$ cat src/rtl/div_qf_seq.sv
// Sequential restoring divider: {Q,F} = A*2^WF / B, one quotient bit per clock.
// Define DIV_SIGNED_EN for two's-complement operands (truncate toward zero, saturating).
module div_qf_seq #(
   parameter int WA = 8,
   parameter int WB = 8,
   parameter int WF = 8
) (
   input  logic          clk,
   input  logic          rst,
   input  logic          st,
   input  logic [WA-1:0] A,
   input  logic [WB-1:0] B,
   output logic [WA-1:0] Q,
   output logic [WF-1:0] F,
   output logic          busy,
   output logic          ok_div,
   output logic          dz
);

   localparam int N  = WA + WF;
   localparam int CW = $clog2(N) + 1;

   typedef enum logic {IDLE, RUN} state_t;

   state_t        state;
   logic [N-1:0]  sh;
   logic [WB-1:0] rem;
   logic [WB-1:0] dvs;
   logic [CW-1:0] cnt;
   logic          zpend;

   logic [WA-1:0] mag_a;
   logic [WB-1:0] mag_b;
   logic [WB:0]   trial;
   logic [WB:0]   diff;
   logic          ge;
   logic [WB-1:0] rem_nxt;
   logic [N-1:0]  q_nxt;
   logic [N-1:0]  res;
   logic          last;
   logic          take;

`ifdef DIV_SIGNED_EN
   logic neg;

   always_comb begin
      mag_a = A[WA-1] ? (~A + WA'(1)) : A;
      mag_b = B[WB-1] ? (~B + WB'(1)) : B;
   end

   // Only min/-1 can overflow a non-negative result; it clamps to the largest positive value.
   always_comb begin
      res = q_nxt;
      if (neg)
         res = ~q_nxt + N'(1);
      else if (q_nxt[N-1])
         res = {1'b0, {(N-1){1'b1}}};
   end
`else
   always_comb begin
      mag_a = A;
      mag_b = B;
      res   = q_nxt;
   end
`endif

   // The partial remainder stays below the divisor, so the shifted trial fits WB+1 bits.
   always_comb begin
      trial   = {rem, sh[N-1]};
      diff    = trial - {1'b0, dvs};
      ge      = ~diff[WB];
      rem_nxt = ge ? diff[WB-1:0] : trial[WB-1:0];
      q_nxt   = {sh[N-2:0], ge};
      last    = (state == RUN) && (cnt == CW'(N - 1));
      take    = st && ((state == IDLE) || last);
   end

   // A start is also taken on the final iteration edge so divisions run back to back.
   always_ff @(posedge clk) begin
      if (rst) begin
         state  <= IDLE;
         sh     <= '0;
         rem    <= '0;
         dvs    <= '0;
         cnt    <= '0;
         zpend  <= 1'b0;
         Q      <= '0;
         F      <= '0;
         busy   <= 1'b0;
         ok_div <= 1'b0;
         dz     <= 1'b0;
`ifdef DIV_SIGNED_EN
         neg    <= 1'b0;
`endif
      end else begin
         ok_div <= 1'b0;
         case (state)
            IDLE: begin
               if (zpend) begin
                  Q      <= '1;
                  F      <= '1;
                  dz     <= 1'b1;
                  ok_div <= 1'b1;
                  zpend  <= 1'b0;
               end
            end
            RUN: begin
               sh  <= q_nxt;
               rem <= rem_nxt;
               cnt <= cnt + CW'(1);
               if (last) begin
                  {Q, F} <= res;
                  ok_div <= 1'b1;
                  state  <= IDLE;
                  busy   <= 1'b0;
               end
            end
            default: state <= IDLE;
         endcase

         if (take) begin
            if (B != '0) begin
               sh    <= {mag_a, {WF{1'b0}}};
               rem   <= '0;
               dvs   <= mag_b;
               cnt   <= '0;
               dz    <= 1'b0;
               state <= RUN;
               busy  <= 1'b1;
`ifdef DIV_SIGNED_EN
               neg   <= A[WA-1] ^ B[WB-1];
`endif
            end else begin
               zpend <= 1'b1;
               state <= IDLE;
               busy  <= 1'b0;
            end
         end
      end
   end

endmodule

$ cat config.mk
export PLATFORM = ihp-sg13g2
export DESIGN_NAME = div_qf_seq
export DESIGN_NICKNAME = d
export VERILOG_FILES = /design/src/rtl/div_qf_seq.sv
export SDC_FILE = /design/constraint.sdc
export NUM_CORES = 1
export LEC_CHECK = 0
export BUFFER_PORTS_ARGS = -buffer_cell sg13g2_buf_2
export CAP_MARGIN = 10
export CORE_MARGIN = 30
export CORE_UTILIZATION = 50
export CTS_CLUSTER_SIZE = 7
export DETAILED_ROUTE_END_ITERATION = 12
export HOLD_SLACK_MARGIN = 0.03
export PLACE_DENSITY = 0.8
export SLEW_MARGIN = 40
export SYNTH_ARGS = -nofsm -noshare
export SYNTH_HDL_FRONTEND = slang
export SYNTH_SLANG_ARGS = --single-unit
$ cat constraint.sdc
create_clock -name clk -period 2.9 [get_ports clk]
set_input_delay 0.145 -clock clk [delete_from_list [all_inputs] [get_ports clk]]
set_output_delay 0.145 -clock clk [all_outputs]
set_load 0.05 [all_outputs]
# Word level (Yosys, flattened, before mapping)
# Cells that the tools add are included.
# Widths: inputs -> output; s select.
[op_classes]
addsub = 2
n_eq_ne = 3
mux = 32
bitwise_logic = 2
reduce_logical = 9
[op_table]
columns = ["operator", "n"]
rows = [
  ["$mux 8", 7],
  ["$mux 16", 3],
  ["$pmux 8 s2", 2],
  ["$mux 1", 16],
  ["$mux 5", 3],
  ["$sub 9x8->9", 1],
  ["$reduce_bool 8->1", 1],
  ["$reduce_and 2->1", 3],
  ["$add 5x1->5 const B", 1],
  ["$eq 5x4->1 const B", 1],
  ["$reduce_bool 2->1", 2],
  ["$logic_and 1x1->1", 2],
  ["$ne 2x1->1 const B", 1],
  ["$ne 2x2->1 const B", 1],
  ["$not 1->1", 2],
  ["$pmux 1 s2", 1],
  ["$logic_or 1x1->1", 1],
]
[word_totals]
regBits = 58
in_bits = 19
out_inout_bits = 19

# Longest topological paths before layout
# Gate-level depths: netlist (run 1).
[logic_depth]
word_depth = 6
ltp_mapped = 10
ltp_nobuf = 8

# Worst setup path after synthesis (run 1)
# OpenSTA, ideal clock, no wires.
[synth_timing]
path_kind = "register to register"
startpoint = "register rem[0]"
endpoint = "register rem[6]"
setup_time_ns = 0.118
t_arrival_ns = 1.372
setup_slack_ns = 1.411
path_stages_with_launch = 10
path_buffers = 1
synth_period_minus_slack_ns = 1.489
cell_sequence = "dfrbpq_1 > nand2b_1 > a221oi_1 > o21ai_1 > nand3_1 > and4_1 > buf_8 > nor2_2 > or4_1 > and4_1"
[synth_between]
elab_chain_len = 5
[synth_rtl]
columns = ["item", "line", "text"]
rows = [
  ["start, declared", "27", "logic [WB-1:0] rem;"],
  ["start signal, assigned", "109", "rem <= rem_nxt;"],
  ["$sub 9x8->9 *", "70", "diff = trial - {1'b0, dvs};"],
  ["$mux 8 *", "72", "rem_nxt = ge ? diff[WB-1:0] : trial[WB-1:0];"],
  ["$mux 8 *", "97", "case (state)"],
  ["$mux 8", "122", "if (B != '0) begin"],
  ["$mux 8 *", "121", "if (take) begin"],
]
# Mark *: on every way between the ends. The rest lies on a longest branch, timed or not.
# A chain may end at the register's enable or synchronous reset.

# Worst setup path after layout (run 1)
# Same ends and word-level chain as after synthesis.

==> metrics.txt, run 1 <==
Worst Hold Depth=4; first-pass GRT wire length=17900 um; First-pass DRT Iterations=4; Worst setup startpoint=rem[0]; share of cells above drive strength 1=11.4%; Site Rows=28; status=finished with violations; Finished Layout Cells=508; CP required=3110 ps; Skew-Pair Late Insertion Delay=330 ps; Hold WC Path Type=input port to flip-flop; WP data arrival=2050 ps; DR WL Metal4=509 um; number of global-route vias before repair=2923; largest net degree at the start of global routing=17; post-route DRC violation count=0; setup TNS=0 ps; VDD IR max=0.00271 V; Syn Inst Count=375; final hold vios=0; Initial Util=50.9%; Stages on worst setup path=9; Placeable Area=11300 um^2; layout net count=523; DR vias/cell=5.81; antenna diode instance count=0; total power draw=0.00200 W; setup bufs post-CTS=0; CTS H-tree depth=4; Metal2 Wirelength=6000 um; Worst path slowest cell=a221oi_1; Global Route Usage Sum=5.54%; WL Metal3=4570 um; Post-Syn Area=5770 um^2; Die Ht=167 um; Crit Path Max Fanout=8; placed instance area=6530 um^2; PortBufs=37; hold path startpoint=st; post-synth cell types=32; relative slew slack=89.2%; r2r startpoint=rem[0]; initial antenna violation count=0; drt total wl=11100 um; I/O pins=38; top cell type's share of synthesized area=49.2%; Final Cell Area=7110 um^2; TritonCTS clock tree=built; CTS Hold Buffers Added=10; number of routed nets with antenna violations=0; pins over their fanout limit=1; DR vias=2953; crit path buf inv count=1; Max-cap violations=0; die area=28000 um^2; Ys Warns=1; Starting DRT DRC Count=205; worst reg2reg path depth=9; fin crit period=1840 ps; ranking of synthesized cells by area=dfrbpq_1 (49%), nor2_1 (7.9%), o21ai_1 (6.6%); crit path cell chain=nand2b_1, a221oi_1, o21ai_1, nand3_1, nand4_1, nand2_2, buf_1, or4_1, and4_1; period utilization=63.5%; CTS Root Cell=buf_4; measured slew at the worst slew-check pin=271 ps; Startpoint Class=flip-flop; main flop type after synthesis=dfrbpq_1; Yosys top cell by area=dfrbpq_1; Num Clock Sinks=58; failing checks=max-fanout violations; Syn Area/Cell=15.4 um^2; LEAKAGE=298 nW; Seq/Total Area, Yosys=49.2%; final setup fails=0; flop-to-flop setup slack=1060 ps; Wirelength per Cell=21.8 um; cell total after placement=475; crit-path max cell delay=270 ps; Placer Congestion=0.497; crit-path leading delay family=simple AND/OR/NAND/NOR gates; Layout area overhead=23.3%; maximum clock insertion buffer count=2; fmax=0.543 GHz; Worst Setup Path Type=flip-flop to flip-flop; Final Skew=3.17 ps; Pwr per Cell Area=280 nW/um^2; chip width=167 um; TritonCTS buffer count=17; estimated wirelength of the detail-placed design=8340 um; Seq cells post-synth=58; Crit. End Element=flip-flop; RSZ-0062 raised after global routing=false; Slew Limit Fails=0; Tapcells=0; Post-CTS Resized=0; clk slew on worst S/H paths=30 ps; GR Overflow Total=0; highest routed layer=Metal4
## report_power, final
group          switching (W)  total, W  internal (W)
Sequential         0.0000197   0.00114       0.00112
Combinational       0.000123  0.000202     0.0000789
Clock               0.000236  0.000657      0.000421
## synthesized netlist by cell type, types with 6 or more instances
| master | instances |
|---|---|
| and2_1 | 23 |
| a21oi_1 | 34 |
| nor4_1 | 13 |
| nand4_1 | 7 |
| xor2_1 | 7 |
| a21o_1 | 6 |
| nand2b_1 | 6 |
| nand2_1 | 25 |
| o21ai_1 | 42 |
| nor3_1 | 7 |
| nor2_1 | 63 |
| mux2_1 | 6 |
| inv_1 | 11 |
| buf_1 | 20 |
| dfrbpq_1 | 58 |
| nand3_1 | 13 |
## worst paths after layout
| path | to |
|---|---|
| max | rem[6] |
| min | busy |
| max reg2reg | rem[6] |
| min reg2reg | busy |
## cell families after synthesis
family	Yosys count	synth area share, %
buffers and inverters	35	4.69
AO/OA/AOI/OAI	87	14.3
XOR/XNOR	12	3.02
AND/OR/NAND/NOR	175	26.4
multiplexers	7	2.23
other	1	0.126
flip-flops	58	49.2
## placed cells by master, fill, tap and decap left out, types with 7 or more instances in the layout
cell           netlist  routed
dlygate4sd3_1        0      10
nand2_1             25      25
o21ai_1             42      42
inv_1               11      17
nor4_1              13      13
tiehi                1      58
buf_1               20      30
nand4_1              7       7
nor2_1              63      63
buf_8                2      16
and2_1              23      23
nand3_1             13      13
xor2_1               7       7
dfrbpq_1            58      58
buf_2                2      37
nor3_1               7       7
a21oi_1             34      34
## metal layers
metal	track usage (%)	up-vias
Metal3	8.28	110
Metal2	14.6	1305
Metal4	0	0
Metal1	-	1538
Metal5	0	-
## per-stage QoR
step / hold WS (ps) / setup slack [ps] / util (%)
2_1_floorplan: 198 / 1410 / -
5_1_grt: 66.3 / 917 / 62.8
6_report: 82.0 / 1060 / 62.8
3_3_place_gp: 288 / 1220 / 57.6
3_5_place_dp: 303 / 1120 / 57.6
4_1_cts: 70.6 / 1100 / 62.8
## sequential cells by signal, summed over array words and instances (netlist names), 5 cells and up
register / cells
F: 8
Q: 8
cnt: 5
dvs: 8
rem: 8
sh: 16
## cell type report
type | instances | area, um^2
Inverter | 11 | 59.9
Tie cell | 58 | 421
Multi-Input combinational cell | 281 | 2650
Clock inverter | 6 | 32.7
Fill cell | 608 | 4210
Timing Repair Buffer | 77 | 717
Clock buffer | 17 | 392
Sequential cell | 58 | 2840
## worst reg2reg max path, stage by stage, from the launching register on
cell      delay (ps)
dfrbpq_1         260
nand2b_1         110
a221oi_1         270
o21ai_1          170
nand3_1          100
nand4_1          250
nand2_2          120
buf_1            180
or4_1            140
and4_1           120
(Power assumes the default switching activity.)
==> run 2: changes to the inputs <==
clock period = 1.7 ns   (was 2.9 ns; I/O delays follow)
==> metrics.txt, run 2 (synthesized netlist as in run 1, its figures left out) <==
number of routed nets with antenna violations=0 (unchanged); largest net degree at the start of global routing=17 (unchanged); status=finished with violations (unchanged); Stages on worst setup path=9 (unchanged); pins over their fanout limit=1 (unchanged); WL Metal3=4720 um (was 4570 um); Startpoint Class=flip-flop (unchanged); Placer Congestion=0.496 (was 0.497); WP data arrival=1800 ps (was 2050 ps); failing checks=max-fanout violations (unchanged); VDD IR max=0.0105 V (was 0.00271 V); PortBufs=37 (unchanged); Largest Register=sh (unchanged); placed instance area=6540 um^2 (was 6530 um^2); logic gate share of total power=10.7% (was 10.1%); Layout area overhead=26.1% (was 23.3%); Tapcells=0 (unchanged); relative slew slack=89.3% (was 89.2%); Skew-Pair Late Insertion Delay=330 ps (about the same); Placeable Area=11300 um^2 (unchanged); clock share of power=32.9% (about the same); Worst Setup Path Type=flip-flop to flip-flop (unchanged); DR WL Metal4=454 um (was 509 um); CP required=1870 ps (was 3110 ps); First-pass DRT Iterations=4 (unchanged); Critical Path Sink=rem[0] (was rem[6]); fmax=0.614 GHz (was 0.543 GHz); measured slew at the worst slew-check pin=268 ps (was 271 ps); Worst setup startpoint=rem[1] (was rem[0]); Largest register FFs=16 (unchanged); total power draw=0.00344 W (was 0.00200 W); r2r startpoint=rem[1] (was rem[0]); DR vias/cell=5.73 (was 5.81); Sequential Power Share=56.5% (was 57.0%); number of global-route vias before repair=3013 (was 2923); I/O pins=38 (unchanged); final setup fails=0 (unchanged); crit-path leading delay family=simple AND/OR/NAND/NOR gates (unchanged); Crit. End Element=flip-flop (unchanged); Wirelength per Cell=22.3 um (was 21.8 um); Die Ht=167 um (unchanged); share of cells above drive strength 1=12.1% (was 11.4%); Initial Util=50.9% (unchanged); crit-path max cell delay=240 ps (was 270 ps); period utilization=95.8% (was 63.5%); estimated wirelength of the detail-placed design=8570 um (was 8340 um); commonest non-fill, non-tap cell in the layout=nor2_1 (unchanged); TritonCTS buffer count=17 (unchanged); CTS H-tree depth=4 (unchanged); initial antenna violation count=0 (unchanged); Hold WC Path Type=input port to flip-flop (unchanged); crit path buf inv count=2 (was 1); Metal2 Wirelength=6400 um (was 6000 um); Worst path slowest cell=dfrbpq_1 (was a221oi_1); maximum clock insertion buffer count=2 (unchanged); reg2reg end=rem[0] (was rem[6]); chip width=167 um (unchanged); layout net count=535 (was 523); crit path cell chain=inv_1, a221oi_1, o21ai_1, nand3_1, nand4_1, nand2_2, buf_2, a21oi_1, nor4_1 (was nand2b_1, a221oi_1, o21ai_1, nand3_1, nand4_1, nand2_2, buf_1, or4_1, and4_1); worst reg2reg path depth=9 (unchanged); die area=28000 um^2 (unchanged); Pwr per Cell Area=473 nW/um^2 (was 280 nW/um^2); Psw=0.000662 W (was 0.000379 W); filler instances=590 (was 608); drt total wl=11600 um (was 11100 um); flop-to-flop setup slack=70 ps (was 1060 ps); DR vias=2981 (was 2953); Slew Limit Fails=0 (unchanged); first-pass GRT wire length=19000 um (was 17900 um); LEAKAGE=294 nW (was 298 nW); Crit Path Max Fanout=7 (was 8); Final Skew=2.94 ps (was 3.17 ps); Global Route Usage Sum=5.83% (was 5.54%); most frequent cells in the layout=nor2_1 (63), tiehi (58), dfrbpq_1 (57), o21ai_1 (42), buf_2 (40) (was nor2_1 (63), dfrbpq_1 (58), tiehi (58), o21ai_1 (42), buf_2 (37)); CTS Root Cell=buf_4 (unchanged); antenna diode instance count=0 (unchanged); Sw Share=19.2% (was 19.0%); Final Cell Area=7270 um^2 (was 7110 um^2); GR Overflow Total=0 (unchanged); Starting DRT DRC Count=231 (was 205); Max-cap violations=0 (unchanged); post-route DRC violation count=0 (unchanged); TritonCTS clock tree=built (unchanged); clk slew on worst S/H paths=30 ps (about the same); setup TNS=0 ps (unchanged); Num Clock Sinks=58 (unchanged); Int Pwr=0.00278 W (was 0.00162 W); Site Rows=28 (unchanged); final hold vios=0 (unchanged); fin crit period=1630 ps (was 1840 ps)
run 2: cell types whose count changed in the layout (fill, tap and decap cells not counted), sizes merged:
| cell | delta |
|---|---|
| dlygate4sd3 | +7 |
| buf | +5 |
run 2: worst min path at each step:
stage                     startpoint  endpoint  slack (ps)  cells after the start
after floorplan                  rst      busy         140                      1
after global placement          A[1]     sh[9]         290                      3
after detailed placement        A[7]    sh[15]         290                      3
after CTS                         st      busy          30                      4
after global routing            B[0]    dvs[0]          30                      3
final                           B[0]    dvs[0]          50                      3
run 2: cell type report:
class / count / area, um^2 / share of cell area [%]
tie cells: 58 / 421 / 5.79
multi-input cells: 281 / 2650 / 36.5
inverters: 11 / 59.9 / 0.823
clock inverters: 6 / 32.7 / 0.449
clock buffers: 17 / 392 / 5.39
flip-flops and latches: 58 / 2840 / 39.1
repair buffers: 89 / 873 / 12.0
run 2: power by group through the flow:
stage | Combinational (W) | Sequential [W] | Clock, W
2_1_floorplan | 0.000266 | 0.00195 | 0
3_3_place_gp | 0.000318 | 0.00195 | 0
3_5_place_dp | 0.000329 | 0.00196 | 0
4_1_cts | 0.000354 | 0.00194 | 0.00115
5_1_grt | 0.000406 | 0.00194 | 0.00122
6_report | 0.000367 | 0.00194 | 0.00113
run 2: metal layers:
metal   GRT usage (%)  part of all wire (%)
Metal5              0                     0
Metal4          0.142                   3.9
Metal3           8.63                    41
Metal2           15.3                    55
run 2: timing repair:
action,CTS,global route
hold buffers,17,0
setup buffers,0,4
endpoints found under the hold margin,19,0
resized for setup,0,2
endpoints found under the setup margin,0,17
run 2: tightest hold or removal path: stages:
cell and delay, ps:
buf_2 70, mux2_2 130, and2_1 70
run 2: stage by stage:
stage | utilization (%) | cells | hold WS, ps | setup slack [ps]
5_1_grt | 64.2 | 520 | 30.7 | -15.3
6_report | 64.2 | 520 | 49.9 | 71.8
3_5_place_dp | 57.7 | 476 | 294 | 88.0
2_1_floorplan | - | 432 | 138 | 211
4_1_cts | 63.9 | 516 | 31.0 | 71.6
3_3_place_gp | 57.7 | 476 | 288 | 139
==> run 3: changes to the inputs <==
CORE_UTILIZATION = 53   (was 50)
PLACE_DENSITY = 0.87   (was 0.8)
SETUP_SLACK_MARGIN = 0.02   (was unset)
clock period = 1.4 ns   (was 1.7 ns; I/O delays follow)
==> metrics.txt, run 3 (synthesized netlist as in run 1, its figures left out) <==
setup slack at placement=-121 ps (was 88.0 ps); failing checks=max-fanout violations, negative setup slack (was max-fanout violations); PortBufs=37 (unchanged); Die Ht=164 um (was 167 um); pins over their fanout limit=1 (unchanged); Sw Share=20.5% (was 19.2%); Metal2 Wirelength=7240 um (was 6400 um); post-route DRC violation count=0 (unchanged); fin crit period=1570 ps (was 1630 ps); area of the multi-input gates=2750 um^2 (was 2650 um^2); chip width=164 um (was 167 um); layout net count=578 (was 535); LEAKAGE=235 nW (was 294 nW); post-route setup slack=-171 ps (was 71.8 ps); status=finished with violations (unchanged); Crit Path Max Fanout=3 (was 7); Placer Congestion=0.498 (was 0.496); maximum clock insertion buffer count=2 (unchanged); Psw=0.000908 W (was 0.000662 W); Pwr per Cell Area=567 nW/um^2 (was 473 nW/um^2); DR WL Metal4=973 um (was 454 um); Max-cap violations=0 (unchanged); first-pass GRT wire length=21000 um (was 19000 um); Finished Layout Cells=571 (was 520); WP data arrival=1780 ps (was 1800 ps); Tapcells=0 (unchanged); Initial Util=54.5% (was 50.9%); Largest register FFs=16 (unchanged); DR vias=3456 (was 2981); drt total wl=13800 um (was 11600 um); Starting DRT DRC Count=282 (was 231); commonest non-fill, non-tap cell in the layout=buf_1 (was nor2_1); cell total after placement=501 (was 476); TritonCTS buffer count=17 (unchanged); die area=27000 um^2 (was 28000 um^2); filler instances=427 (was 590); final hold vios=0 (unchanged); Wirelength per Cell=24.1 um (was 22.3 um); Sequential Power Share=53.2% (was 56.5%); number of global-route vias before repair=3260 (was 3013); CTS H-tree depth=4 (unchanged); Final Skew=5.23 ps (was 2.94 ps); CTS Root Cell=buf_4 (unchanged); WL Metal3=5490 um (was 4720 um); VDD IR max=0.00560 V (was 0.0105 V); TritonCTS clock tree=built (unchanged); total power draw=0.00442 W (was 0.00344 W); largest net degree at the start of global routing=17 (unchanged); I/O pins=38 (unchanged); Int Pwr=0.00351 W (was 0.00278 W); Startpoint Class=flip-flop (unchanged); Placeable Area=10600 um^2 (was 11300 um^2); relative slew slack=88.8% (was 89.3%); Num Clock Sinks=58 (unchanged); GR Overflow Total=0 (unchanged); period utilization=112% (was 95.8%); Site Rows=27 (was 28); RSZ-0062 raised after global routing=true; fmax=0.636 GHz (was 0.614 GHz); Slew Limit Fails=0 (unchanged); share of cells above drive strength 1=15.2% (was 12.1%); clk slew on worst S/H paths=30 ps (about the same); initial antenna violation count=0 (unchanged); estimated wirelength of the detail-placed design=8750 um (was 8570 um); Layout area overhead=35.1% (was 26.1%); clock share of power=33.2% (was 32.9%); Skew-Pair Late Insertion Delay=330 ps (about the same); DR vias/cell=6.05 (was 5.73); Crit. End Element=flip-flop (unchanged); Global Route Usage Sum=6.86% (was 5.83%); CP required=1610 ps (was 1870 ps); number of routed nets with antenna violations=0 (unchanged); Worst Setup Path Type=flip-flop to flip-flop (unchanged); measured slew at the worst slew-check pin=280 ps (was 268 ps); First-pass DRT Iterations=5 (was 4); final setup fails=10 (was 0); Hold WC Path Type=flip-flop to flip-flop (was input port to flip-flop); logic gate share of total power=13.6% (was 10.7%); Reg area=2850 um^2 (was 2840 um^2); antenna diode instance count=0 (unchanged); most frequent cells in the layout=buf_1 (73), nor2_1 (63), tiehi (58), dfrbpq_1 (55), buf_2 (46) (was nor2_1 (63), tiehi (58), dfrbpq_1 (57), o21ai_1 (42), buf_2 (40)); Largest Register=sh (unchanged)
## run 3: cell count changes in the layout (fill, tap and decap cells not counted), moves of 2 or more
cell and delta:
buf_4 +2, buf_1 +41, dfrbpq_1 -2, a21oi_2 +2, buf_2 +6, nor4_2 +6
a21oi_1 -2, nor4_1 -6, dfrbpq_2 +2
## run 3: worst paths after layout
check | startpoint | end | slack [ps] | depth (start not counted)
min | dz | dz | 290 | 2
max reg2reg | dvs[0] | rem[2] | -170 | 10
min reg2reg | dz | dz | 290 | 2
max | dvs[0] | rem[2] | -170 | 10
## run 3: per-stage QoR
| step | TNS [ps] | cell area, um^2 | util [%] | hold WS [ps] |
|---|---|---|---|---|
| 6_report | -1220 | 7790 | 73.6 | 292 |
| 5_1_grt | -2470 | 7790 | 73.6 | 301 |
| 4_1_cts | -180 | 7700 | 72.7 | 284 |
| 3_5_place_dp | -669 | 6730 | 63.6 | 266 |
| 3_3_place_gp | -13.2 | 6730 | 63.6 | 264 |
| 2_1_floorplan | 0 | 6190 | - | 123 |
## run 3: metal layers
layer / GRT usage, % / up-vias / share of wire (%)
Metal1: - / 1663 / -
Metal2: 18.3 / 1590 / 53
Metal3: 9.91 / 197 / 40
Metal4: 0.236 / 6 / 7.1
Metal5: 0 / - / 0.34
## run 3: layout make-up
cell class	instances	area share, %
flip-flops and latches	58	36.5
multi-input cells	281	35.3
repair buffers	132	15.9
clock buffers	25	5.77
tie cells	58	5.40
inverters	11	0.768
clock inverters	6	0.419
## run 3: power by group through the flow
stage               clock network, W  logic, W  registers (W)
CTS                          0.00148  0.000525        0.00235
detailed placement                 0  0.000442        0.00237
finish                       0.00147  0.000600        0.00235
floorplan                          0  0.000323        0.00237
global route                 0.00156  0.000648        0.00235
global placement                   0  0.000428        0.00237
## run 3: what timing repair did
item                                    in CTS  in global routing
resized for setup                           10                 14
endpoints found under the setup margin      15                 43
pin swaps                                   15                 16
setup buffers                               19                  6
endpoints found under the hold margin       20                  0
hold buffers                                18                  0
cloned                                       0                  0
## run 3: critical path, stage by stage (launching register included)
cell and delay (ps):
dfrbpq_2 180, nor2b_2 110, a221oi_1 80, buf_2 110, o21ai_1 160, nand3_1 180, and4_2 160, buf_2 100
nor4_1 190, a21o_1 140, nor4_2 40
